**config.mk**
```make
export PLATFORM = ihp-sg13g2
export DESIGN_NAME = rcc_eth_mode_switch_seq
export DESIGN_NICKNAME = d
export VERILOG_FILES = /design/src/rtl/rcc_eth_pkg.sv /design/src/rtl/rcc_eth_mode_switch_seq.sv
export SDC_FILE = /design/constraint.sdc
export NUM_CORES = 1
export LEC_CHECK = 0
export BUFFER_PORTS_ARGS = -buffer_cell sg13g2_buf_1
export CORE_AREA = 25 25 88 91
export DETAILED_ROUTE_END_ITERATION = 8
export DIE_AREA = 0 0 113 116
export GPL_TIMING_DRIVEN = 0
export PLACE_DENSITY = 0.6
export REMOVE_ABC_BUFFERS = 1
export SKIP_CTS_REPAIR_TIMING = 1
export SLEW_MARGIN = 40
export SYNTH_ARGS = -nofsm -noshare
export SYNTH_HDL_FRONTEND = slang
export SYNTH_SLANG_ARGS = --single-unit
```
**constraint.sdc**
```tcl
create_clock -name i_clk -period 1.4 [get_ports i_clk]
set_input_delay 0.14 -clock i_clk [delete_from_list [all_inputs] [get_ports i_clk]]
set_output_delay 0.14 -clock i_clk [all_outputs]
set_load 0.01 [all_outputs]
```
**src/rtl/rcc_eth_pkg.sv**
```systemverilog
// Shared types and default timing constants for the ETH kernel-clock mode switch sequencer.
package rcc_eth_pkg;

   localparam int unsigned OFF_CYCLES_DEF    = 8;
   localparam int unsigned SETTLE_CYCLES_DEF = 16;
   localparam int unsigned CNT_W             = 5;

   typedef enum logic [1:0] {
      ST_IDLE     = 2'd0,
      ST_GATE_OFF = 2'd1,
      ST_SETTLE   = 2'd2
   } state_t;

endpackage

```
**src/rtl/rcc_eth_mode_switch_seq.sv**
```systemverilog
// Sequences an ETH speed/interface select change: gate kernel clocks, switch selects,
// let the new clock settle, then release the gates and pulse switch_done.
module rcc_eth_mode_switch_seq
   import rcc_eth_pkg::*;
#(
   parameter int unsigned OFF_CYCLES    = OFF_CYCLES_DEF,
   parameter int unsigned SETTLE_CYCLES = SETTLE_CYCLES_DEF
) (
   input  logic i_clk,
   input  logic rst_n,
   input  logic req_valid,
   input  logic req_fes,
   input  logic req_epis_2,
   output logic req_ready,
   output logic eth_rcc_fes,
   output logic eth_rcc_epis_2,
   output logic eth_ker_clk_hold,
   output logic switch_done,
   output logic busy
);

   state_t           state_q, state_d;
   logic [CNT_W-1:0] cnt_q, cnt_d;
   logic             pend_fes_q, pend_fes_d;
   logic             pend_epis_q, pend_epis_d;
   logic             fes_q, fes_d;
   logic             epis_q, epis_d;
   logic             hold_q, hold_d;
   logic             done_q, done_d;

   // State and output registers, synchronous active-low reset
   always_ff @(posedge i_clk) begin
      if (!rst_n) begin
         state_q     <= ST_IDLE;
         cnt_q       <= '0;
         pend_fes_q  <= 1'b0;
         pend_epis_q <= 1'b0;
         fes_q       <= 1'b0;
         epis_q      <= 1'b0;
         hold_q      <= 1'b0;
         done_q      <= 1'b0;
      end else begin
         state_q     <= state_d;
         cnt_q       <= cnt_d;
         pend_fes_q  <= pend_fes_d;
         pend_epis_q <= pend_epis_d;
         fes_q       <= fes_d;
         epis_q      <= epis_d;
         hold_q      <= hold_d;
         done_q      <= done_d;
      end
   end

   // Next-state and registered-output logic
   always_comb begin
      state_d     = state_q;
      cnt_d       = cnt_q;
      pend_fes_d  = pend_fes_q;
      pend_epis_d = pend_epis_q;
      fes_d       = fes_q;
      epis_d      = epis_q;
      hold_d      = hold_q;
      done_d      = 1'b0;

      case (state_q)
         ST_IDLE: begin
            hold_d = 1'b0;
            if (req_valid) begin
               if ({req_fes, req_epis_2} == {fes_q, epis_q}) begin
                  done_d = 1'b1;
               end else begin
                  pend_fes_d  = req_fes;
                  pend_epis_d = req_epis_2;
                  state_d     = ST_GATE_OFF;
                  cnt_d       = CNT_W'(OFF_CYCLES - 1);
                  hold_d      = 1'b1;
               end
            end
         end
         ST_GATE_OFF: begin
            if (cnt_q == '0) begin
               // Gates have been off long enough; swap selects on this edge
               state_d = ST_SETTLE;
               cnt_d   = CNT_W'(SETTLE_CYCLES - 1);
               fes_d   = pend_fes_q;
               epis_d  = pend_epis_q;
            end else begin
               cnt_d = cnt_q - CNT_W'(1);
            end
         end
         ST_SETTLE: begin
            if (cnt_q == '0) begin
               state_d = ST_IDLE;
               hold_d  = 1'b0;
               done_d  = 1'b1;
            end else begin
               cnt_d = cnt_q - CNT_W'(1);
            end
         end
         default: begin
            state_d = ST_IDLE;
            hold_d  = 1'b0;
         end
      endcase
   end

   assign req_ready        = (state_q == ST_IDLE);
   assign busy             = (state_q != ST_IDLE);
   assign eth_rcc_fes      = fes_q;
   assign eth_rcc_epis_2   = epis_q;
   assign eth_ker_clk_hold = hold_q;
   assign switch_done      = done_q;

endmodule

```
-- Word-level counts from Yosys, hierarchy flattened
Cells that the tools add are included.
- input bits: 5
- word-level logic and storage cells: 46
- register bits: 13
- output and inout bits: 6
- bitwise operators: 2
- $add $sub $neg: 1
- reductions and logical operators: 9
- equality and inequality tests: 8
- mux-type cells: 18
- operator list (cell ; number):
    5-bit two-way mux ; 4
    5-bit case mux with 3 select lines ; 1
    2-bit != test, second input constant ; 5
    2-bit two-way mux ; 4
    4-bit AND reduction ; 2
    1-bit two-way mux ; 6
    2-bit case mux with 3 select lines ; 1
    5-bit zero test ; 1
    5-bit by 1-bit subtractor with 5-bit output, second input constant ; 1
    2-bit AND reduction ; 2
    1-bit case mux with 3 select lines ; 1
    3-bit AND reduction ; 1
    3-bit nonzero test ; 1
    2-bit by 1-bit equality test with 1-bit output, second input constant ; 1
    2-bit equality test ; 1
    2-bit equality test, second input constant ; 1
    2-bit zero test ; 1
    1-bit NOT ; 2
    1-bit case mux with 2 select lines ; 1
    2-bit nonzero test ; 1

-- Logic depth before layout (Yosys ltp)
Gate-level depths: netlist of the first run.
- depth in word-level cells: 4
- mapped depth: 5
- mapped depth without buffers: 4

-- Least setup slack after synthesis of the first run
OpenSTA, ideal clock, no wires.
- kind: flip-flop to flip-flop
- start point: reg fes_q (netlist: eth_rcc_fes)
- end point: reg cnt_q[4]
- data arrival time: 0.859 ns
- stages on the path, launching flop included: 5
- buffers on the path: 0
- data required time: 1.280 ns
- clock period less this slack: 0.979 ns
- slack: 0.421 ns
- cell sequence: dfrbpq_1 > xor2_1 > o21ai_1 > or2_2 > and4_1
- longest elaborated chain between the ends: 3
- ends and longest elaborated chain (what ; line ; RTL):
    start, declared ; rcc_eth_mode_switch_seq.sv:26 ; logic fes_q, fes_d;
    start signal, assigned ; rcc_eth_mode_switch_seq.sv:47 ; fes_q <= fes_d;
    2-bit equality test ; rcc_eth_mode_switch_seq.sv:69 ; if ({req_fes, req_epis_2} == {fes_q, epis_q}) begin
    2-bit != test (no source line) ; n/a ;
    4-bit AND reduction (no source line) ; n/a ;
    end signal, assigned ; rcc_eth_mode_switch_seq.sv:44 ; cnt_q <= cnt_d;
    end, declared ; rcc_eth_mode_switch_seq.sv:23 ; logic [CNT_W-1:0] cnt_q, cnt_d;
No other way between the ends.
A chain may end at the register's enable or synchronous reset.

-- Final worst setup path of the first run
- start point: reg state_q[1]
- end point: reg fes_q (netlist: eth_rcc_fes)
- longest elaborated chain between the ends: 2
- ends and longest elaborated chain (what ; line ; RTL):
    start, declared ; rcc_eth_mode_switch_seq.sv:22 ; state_t state_q, state_d;
    start signal, assigned ; rcc_eth_mode_switch_seq.sv:43 ; state_q <= state_d;
    2-bit by 1-bit equality test with 1-bit output ; rcc_eth_mode_switch_seq.sv:65 ; case (state_q)
    2-bit AND reduction (no source line) ; n/a ;
No other way between the ends.

==> results of run 1 <==
## metal layers
metal | wire length [µm] | part of all wire
Metal2 | 1251 | 0.47
Metal5 | 0 | 0
Metal3 | 1291 | 0.49
Metal4 | 105 | 0.040
## power breakdown
part | total [µW] | switching (µW) | internal (µW)
clock network | 131 | 84.9 | 45.5
logic | 158 | 95.1 | 62.5
registers | 552 | 17.4 | 535
## cell usage in the layout (no fill, tap or decap), drive strengths merged
cell,netlist,routed
a21o,4,4
a21oi,10,10
a221oi,2,2
a22oi,1,1
and2,3,3
and3,2,2
and4,1,1
buf,4,20
dfrbpq,13,13
inv,4,5
nand2,11,11
nand2b,2,2
nand3,5,5
nand3b,1,1
nand4,1,1
nor2,2,2
nor2b,5,5
nor3,3,3
nor4,2,2
o21ai,11,11
or2,2,2
or3,1,1
tiehi,1,13
xor2,2,2
## final timing paths
check,slack [ps],start,cells after the start,endpoint
min,130,req_epis_2,3,pend_epis_q
max reg2reg,220,state_q[1],6,eth_rcc_fes
min reg2reg,310,pend_fes_q,2,eth_rcc_fes
max,220,state_q[1],6,eth_rcc_fes
## kinds of logic (layout without fill, tap and decap cells)
kind of cell | Yosys count | in the layout | synth area share
AND/OR/NAND/NOR | 41 | 41 | 0.2720
AO/OA/AOI/OAI | 28 | 28 | 0.2037
buffers and inverters | 8 | 25 | 0.03679
XOR/XNOR | 2 | 2 | 0.02103
flip-flops | 13 | 13 | 0.4612
other | 1 | 13 | 0.005256
## state kept, by name, indices dropped and copies added, names as in the netlist
register          count
pend_fes_q            1
switch_done           1
eth_rcc_epis_2        1
cnt_q                 5
pend_epis_q           1
state_q               2
eth_rcc_fes           1
eth_ker_clk_hold      1
## stage by stage
| stage | total power (µW) | setup slack [ps] | hold slack (ps) |
|---|---|---|---|
| finish | 840.5 | 216.4 | 134.1 |
| global route | 887.1 | 54.14 | 142.5 |
| CTS | 847.5 | 193.0 | 130.9 |
| detailed placement | 722.4 | 220.7 | 287.9 |
| global placement | 711.8 | 219.6 | 289.5 |
| floorplan | 670.1 | 421.2 | 221.7 |
## critical path, delay by kind of cell (launching register included)
kind            cells  cell delay (ps)
compound gates      1               50
buf+inv             2              240
flops               1              180
simple gates        3              610
## layout make-up
cell class | count | share of cell area
tie | 13 | 0.05916
inverter | 4 | 0.01365
multi-input combinational | 71 | 0.4300
clock inverter | 1 | 0.003413
timing repair buffer | 17 | 0.07736
sequential | 13 | 0.3993
clock buffer | 3 | 0.01706
==> results.yml, run 1 <==
sta:
  setup-violations-final: 0
  relSlewSlack: 0.8611
  max_freq_ghz: 0.8449
  drv_fanout: 0
  post-route-min-period_ps: 1184
  maxSlewViolCount: 0
  period_share: 0.8455
  finalClockSkew_ps: 14.86
  finalSetupTns_ps: 0
  finalHoldViolCount: 0
  worst_slew_pin_slew_ps: 348.3
  rsz0062_at_grt: "no"
die:
  dieArea_mm2: 0.01311
  die_w_um: 113
  ioPinCount: 11
  rows: 17
  core_mm2: 0.004010
  tapcell.inserted: 0
  start_util: 0.3443
  die_h_um: 116
synth:
  yosysWarnings: 1
  synth_ff_type: "dfrbpq_1"
  yosysSeqAreaShare: 0.4612
  ys_ff_latch: 13
  synth_top_area_cell: "dfrbpq_1"
  synthCells: 93
  synth_area_per_cell_um2: 14.85
  netlist_area_mm2: 0.001381
  yosysTopAreaCellShare: 0.4612
  synth.top_cells.by_count: "dfrbpq_1, nand2_1, o21ai_1, a21oi_1"
  synth_most_common_cell: "dfrbpq_1"
  synthTopCellsByArea: "dfrbpq_1, o21ai_1, a21oi_1"
  synth.distinct_cells: 25
clocking:
  numCtsBuffers: 3
  clock_tree.root_cell: "buf_2"
  cts_tree: "built"
  clk_pin_slew_ps: 90
  htreeDepth: 1
  clock_latency_ps: 190
  cts_buffer_depth: 2
  cts_sinks: 13
final_layout:
  fin_area_mm2: 0.001595
  final_cells: 122
  area.sequential_um2: 636.9
  area_growth_pct: 15.51
  nNetsFinal: 128
  postLayoutCoreUtil: 0.3977
  diodes: 0
  fillerInstances: 261
  layout-drive-gt1-share: 0.03279
  multi_input_area_um2: 685.8
routing:
  drc: 0
  avgRoutedWirePerCell_um: 21.70
  viasPerCell: 5.844
  ant_nets: 0
  first_pass_iters: 4
  routed_wl_mm: 2.648
  drt_iter0_markers: 80
  route.vias.total: 713
global_routing:
  use_metal2: 0.07349
  grt_pass1_vias: 735
  grt_max_degree: 9
  grt-busiest-layer: "Metal2"
  antenna_found_initial: 0
  overflow: 0
  metal4_usage: 0
  grt_first_pass_wirelength_mm: 4.392
  grtUsageTotal: 0.03037
  grtUsagemetal3: 0.05011
worst_setup_path:
  cp_slowest_cell: "nand3_1"
  path_cells: "buf_1 -> buf_1 -> nor2b_1 -> nand3_1 -> nand3_1 -> o21ai_1"
  cpPeakStageDelay_ps: 290
  worst_ep_required_time_ps: 1460
  critPathLaunchType: "flip-flop"
  crit_type: "flip-flop to flip-flop"
  crit_fanout: 8
  cp.arrival_ps: 1250
  end_kind: "flip-flop"
flow_run:
  drv_cap: 0
placement:
  place_area_mm2: 0.001562
  placed_cells: 118
  place_congestion: 0.4757
  io_buffers: 10
  dpl.hpwl_mm: 2.053
power:
  power_density_mw_per_mm2: 527.0
  irDropWorstVdd_v: 0.001738
  p_leak_uw: 0.1545
run_status:
  status: "complete, no violations"
min_path:
  hold_class: "input port to flip-flop"
No activity file was read; power rests on OpenSTA's default activity.
==> run 2, diff against run 1 <==
--- a/config.mk
+++ b/config.mk
@@ -5,12 +5,13 @@
 export SDC_FILE = /design/constraint.sdc
 export NUM_CORES = 1
 export LEC_CHECK = 0
+export ABC_AREA = 1
 export BUFFER_PORTS_ARGS = -buffer_cell sg13g2_buf_1
 export CORE_AREA = 25 25 88 91
 export DETAILED_ROUTE_END_ITERATION = 8
 export DIE_AREA = 0 0 113 116
 export GPL_TIMING_DRIVEN = 0
-export PLACE_DENSITY = 0.6
+export PLACE_DENSITY = 0.57
 export REMOVE_ABC_BUFFERS = 1
 export SKIP_CTS_REPAIR_TIMING = 1
 export SLEW_MARGIN = 40
==> constraint.sdc (replaced) <==
create_clock -name i_clk -period 1 [get_ports i_clk]
set_input_delay 0.1 -clock i_clk [delete_from_list [all_inputs] [get_ports i_clk]]
set_output_delay 0.1 -clock i_clk [all_outputs]
set_load 0.01 [all_outputs]
==> run 2 against run 1 <==
Against the previous run: the run now ends with negative setup slack unresolved; via count decreased by 13%; die area unchanged; register-to-register slack got worse by 250 ps; count of clock-buffer cells in the layout unchanged; fmax increased by 15%; combinational power increased to 2.9 times the previous value; sequential power increased by 58%; wire length decreased by 8.5%; sequential share of layout area increased by 1.4 points; critical path depth increased by 1; critical path type unchanged; critical endpoint is now cnt_q[4]; largest cell class is now registers.
==> results.yml, run 2 <==
routing:
  highest_layer: "Metal4"
  avgRoutedWirePerCell_um: 19.55
  route.vias.total: 618
  metal4_length_um: 57
  routed_wl_mm: 2.424
  viasPerCell: 4.984
  drc: 0
  drt_iter0_markers: 33
  wl_metal2_mm: 1.347
  first_pass_iters: 4
  dr_wl_metal3_mm: 1.018
  ant_nets: 0
sta:
  post-route-min-period_ps: 1030
  setup_ws_ps: -30.39
  maxSlewViolCount: 0
  drv_fanout: 0
  setup-violations-final: 4
  finalClockSkew_ps: 0.5996
  period_share: 1.030
  finalHoldViolCount: 0
  relSlewSlack: 0.9316
  max_freq_ghz: 0.9705
  worst_slew_pin_slew_ps: 171.4
  rsz0062_at_grt: "yes"
  hold_slack_ps: 118.3
worst_setup_path:
  end_kind: "flip-flop"
  critPathLaunchType: "flip-flop"
  cpPeakStageDelay_ps: 210
  cp_slowest_cell: "dfrbpq_2"
  path_cells: "nor2_2 -> nand4_1 -> buf_4 -> nand2_2 -> nand3_1 -> nand2_1 -> nor2b_2"
  crit_family: "simple AND/OR/NAND/NOR gates"
  cp.arrival_ps: 1090
  crit_fanout: 4
  crit_buf_inv: 1
  crit_type: "flip-flop to flip-flop"
  worst_ep_required_time_ps: 1060
die:
  ioPinCount: 11
  core_mm2: 0.004010
  dieArea_mm2: 0.01311
  rows: 17
  die_h_um: 116
  start_util: 0.3041
  tapcell.inserted: 0
  die_w_um: 113
global_routing:
  overflow: 0
  grtUsageTotal: 0.02442
  grt_first_pass_wirelength_mm: 3.528
  antenna_found_initial: 0
  grt_max_degree: 9
  grt_pass1_vias: 598
final_layout:
  diodes: 0
  multi_input_area_um2: 504.4
  largest_register_ffs: 5
  largest_register: "cnt_q"
  layout-drive-gt1-share: 0.1371
  postLayoutCoreUtil: 0.3869
  fillerInstances: 273
  most-common-layout-cells: "buf_1, inv_1, tiehi"
  mostFrequentLayoutCell: "buf_1"
  area_growth_pct: 27.23
  area.sequential_um2: 640.5
  largestRegisters: "cnt_q x5, state_q x2"
  nNetsFinal: 130
synth:
  synthTopCellsByArea: "dfrbpq_1, a21oi_1, inv_1"
  ys_ff_latch: 13
  synth.top_cells.by_count: "inv_1, dfrbpq_1, a21oi_1"
  synthCells: 84
  synth.distinct_cells: 17
  synth_area_per_cell_um2: 14.52
  synth_most_common_cell: "inv_1"
  yosysWarnings: 1
  yosysSeqAreaShare: 0.5223
  synth_top_area_cell: "dfrbpq_1"
  yosysTopAreaCellShare: 0.5223
  synth_ff_type: "dfrbpq_1"
  netlist_area_mm2: 0.001219
clocking:
  clk_pin_slew_ps: 80
  htreeDepth: 1
  clock_latency_ps: 170
  clock_tree.root_cell: "buf_2"
  numCtsBuffers: 3
  cts_sinks: 13
  cts_buffer_depth: 2
  cts_tree: "built"
flow_run:
  drv_cap: 0
power:
  comb_power_share: 0.308
  pwr-share-seq: 0.578
  power_density_mw_per_mm2: 971.8
  p_leak_uw: 0.1565
  switchingPower_uw: 410.1
  irDropWorstVdd_v: 0.004661
  clkPwrFrac: 0.114
  intPower_uw: 1097
  switching_share: 0.2720
placement:
  dpl.hpwl_mm: 1.684
  place_congestion: 0.4945
  dp_slack_ps: -147.9
  io_buffers: 10
run_status:
  status: "finished, violations left"
  violations: "negative setup slack"
min_path:
  hold_class: "input port to flip-flop"
-- run 2: cell count changes in the layout (fill, tap and decap cells not counted), sizes merged, moves of 3 or more --
cell / before / now
a21o: 4 / 0
and2: 3 / 0
buf: 20 / 28
inv: 5 / 17
nand3: 5 / 1
nor2: 2 / 9
o21ai: 11 / 8
xnor2: 0 / 3
-- run 2: kinds of logic after synthesis --
kind of cell,count (synthesis),synth area share
DFF,13,0.5223
other,1,0.005952
xor gates and xnor gates,3,0.03571
and+or+nand+nor,31,0.2158
AOI/OAI and AO/OA,19,0.1414
buffers and inverters,17,0.07887
-- run 2: through the flow --
step / TNS [ps] / cells / power (µW) / cell area [µm²]
5_1_grt: -567.2 / 124 / 1603 / 1551
3_3_place_gp: -429.0 / 105 / 1227 / 1372
6_report: -50.03 / 124 / 1508 / 1551
3_5_place_dp: -735.9 / 106 / 1239 / 1379
4_1_cts: -991.0 / 110 / 1407 / 1412
2_1_floorplan: 0 / 95 / 1140 / 1299
-- run 2: routing by layer --
metal / track usage / up-vias
Metal5: 0 / -
Metal4: 0 / 0
Metal3: 0.04115 / 12
Metal2: 0.05802 / 264
Metal1: - / 342
-- run 2: final cells by class --
type                            count  area share
Clock buffer                        3     0.01754
Clock inverter                      1    0.003509
Inverter                           16     0.05848
Multi-Input combinational cell     53      0.3251
Sequential cell                    13      0.4129
Tie cell                           13     0.06082
Timing Repair Buffer               25      0.1216
-- run 2: worst paths after layout --
kind	startpoint	cells after the start	end	slack, ps
hold / removal	rst_n	3	cnt_q[3]	120
hold reg to reg	pend_epis_q	2	pend_epis_q	300
setup / recovery	cnt_q[1]	7	cnt_q[4]	-30
setup reg to reg	cnt_q[1]	7	cnt_q[4]	-30
-- run 2: power by group through the flow --
stage,clock [µW],combinational (µW),sequential (µW)
after global routing,204,522,877
after floorplan,0,258,882
after detailed placement,0,352,886
final,172,464,872
after CTS,182,356,869
after global placement,0,344,883
-- run 2: tightest hold or removal path: cells and delay by family --
family | cells | cell delay (ps)
buffers and inverters | 1 | 90
AND/OR/NAND/NOR | 2 | 80
==> run 3, diff against run 2 <==
--- a/config.mk
+++ b/config.mk
@@ -13,6 +13,7 @@
 export GPL_TIMING_DRIVEN = 0
 export PLACE_DENSITY = 0.57
 export REMOVE_ABC_BUFFERS = 1
+export SETUP_SLACK_MARGIN = 0.1
 export SKIP_CTS_REPAIR_TIMING = 1
 export SLEW_MARGIN = 40
 export SYNTH_ARGS = -nofsm -noshare
==> run 3 against run 2 <==
Against the previous run: the run still ends with negative setup slack unresolved; first-iteration DRC count up 6.1%; fmax fell by 1.2%; die area did not move; power is 3.1% higher; final cell count grew 4.0%.
==> results.yml, run 3 (synthesis results as in run 2) <==
worst_setup_path:
  crit_type: "flip-flop to flip-flop"
  r2r_slack_ps: -40
  worstSetupEndpoint: "cnt_q[4]"
  reg2reg_to: "cnt_q[4]"
  cp-startpoint: "cnt_q[1]"
  end_kind: "flip-flop"
  cp_slowest_cell: "dfrbpq_2"
  path_cells: "nor2_2 -> nand4_1 -> buf_4 -> nand2_2 -> nand3_1 -> nand2_1 -> nor2b_2"
  cp.arrival_ps: 1100
  cpPeakStageDelay_ps: 210
  rr_worst_depth: 7
  crit_fanout: 4
  worst_ep_required_time_ps: 1060
  critPathLaunchType: "flip-flop"
  timing.rr.start: "cnt_q[1]"
clocking:
  cts_tree: "built"
  htreeDepth: 1
  clock_latency_ps: 170
  clk_pin_slew_ps: 80
  numCtsBuffers: 3
  clock_tree.root_cell: "buf_2"
  cts_buffer_depth: 2
  cts_sinks: 13
power:
  power_density_mw_per_mm2: 958.9
  p_leak_uw: 0.1540
  power.total_uw: 1554
  irDropWorstVdd_v: 0.004660
routing:
  highest_layer: "Metal4"
  route.vias.total: 648
  first_pass_iters: 4
  drt_iter0_markers: 35
  viasPerCell: 5.023
  avgRoutedWirePerCell_um: 19.48
  dr_wl_metal3_mm: 1.006
  drc: 0
  ant_nets: 0
  wl_metal2_mm: 1.452
  routed_wl_mm: 2.513
  metal4_length_um: 54
final_layout:
  nNetsFinal: 135
  diodes: 0
  area_growth_pct: 32.89
  largestRegisters: "cnt_q x5, state_q x2"
  most-common-layout-cells: "buf_1, inv_1, tiehi"
  largest_register_ffs: 5
  largest_register: "cnt_q"
  layout-drive-gt1-share: 0.2248
  mostFrequentLayoutCell: "buf_1"
die:
  rows: 17
  core_mm2: 0.004010
  tapcell.inserted: 0
  start_util: 0.3041
  ioPinCount: 11
  die_w_um: 113
  dieArea_mm2: 0.01311
  die_h_um: 116
run_status:
  violations: "negative setup slack"
  status: "finished, violations left"
sta:
  period_share: 1.043
  max_freq_ghz: 0.9588
  finalHoldViolCount: 0
  maxSlewViolCount: 0
  setup-violations-final: 6
  post-route-min-period_ps: 1043
  rsz0062_at_grt: "yes"
  relSlewSlack: 0.9347
  hold_slack_ps: 117.7
  setup_ws_ps: -42.98
  finalClockSkew_ps: 1.367
  worst_slew_pin_slew_ps: 163.8
  drv_fanout: 0
placement:
  dpl.hpwl_mm: 1.684
  place_congestion: 0.4945
  io_buffers: 10
min_path:
  hold_class: "input port to flip-flop"
global_routing:
  grt_max_degree: 9
  antenna_found_initial: 0
  grtUsageTotal: 0.02442
  grt_pass1_vias: 598
  grt_first_pass_wirelength_mm: 3.528
  overflow: 0
flow_run:
  drv_cap: 0
==> run 3: final cells by class <==
type	instances	area [µm²]
repair buffers	30	230.4
tie cells	13	94.35
clock inverters	1	5.443
inverters	16	92.53
fillers	268	2390
flip-flops and latches	13	647.7
multi-input cells	53	522.5
clock buffers	3	27.22
==> run 3: stage by stage <==
stage	setup TNS, ps	instance area, µm²	setup WS, ps	std cells	util
final	-123.9	1620	-42.98	129	0.4041
after global routing	-576.6	1620	-107.6	129	0.4041
after CTS	-991.0	1412	-172.7	110	0.3520
after detailed placement	-735.9	1379	-147.9	106	0.3439
after global placement	-429.0	1372	-60.67	105	0.3421
after floorplan	0	1299	62.93	95	-
==> run 3: worst min-delay path by stage <==
stage | from | end | slack (ps) | cells after the start
2_1_floorplan | rst_n | cnt_q[3] | 190 | 2
3_3_place_gp | eth_ker_clk_hold | eth_ker_clk_hold | 280 | 2
3_5_place_dp | eth_ker_clk_hold | eth_ker_clk_hold | 290 | 2
4_1_cts | rst_n | cnt_q[3] | 100 | 3
5_1_grt | rst_n | cnt_q[3] | 100 | 3
6_report | rst_n | cnt_q[3] | 120 | 3
==> run 3: layer usage <==
metal,up-vias,GRT usage
Metal1,353,-
Metal5,-,0
Metal4,0,0
Metal2,277,0.05802
Metal3,18,0.04115
==> run 3: power breakdown <==
group	internal [µW]	switching [µW]	total, µW
logic	216	287	503
registers	844	32.8	877
clock network	63.6	110	174
==> run 3: critical path, delay by kind of cell (launching register included) <==
kind | cells | cell delay [ps]
buffers and inverters | 1 | 120
flip-flops | 1 | 210
AND/OR/NAND/NOR | 6 | 600
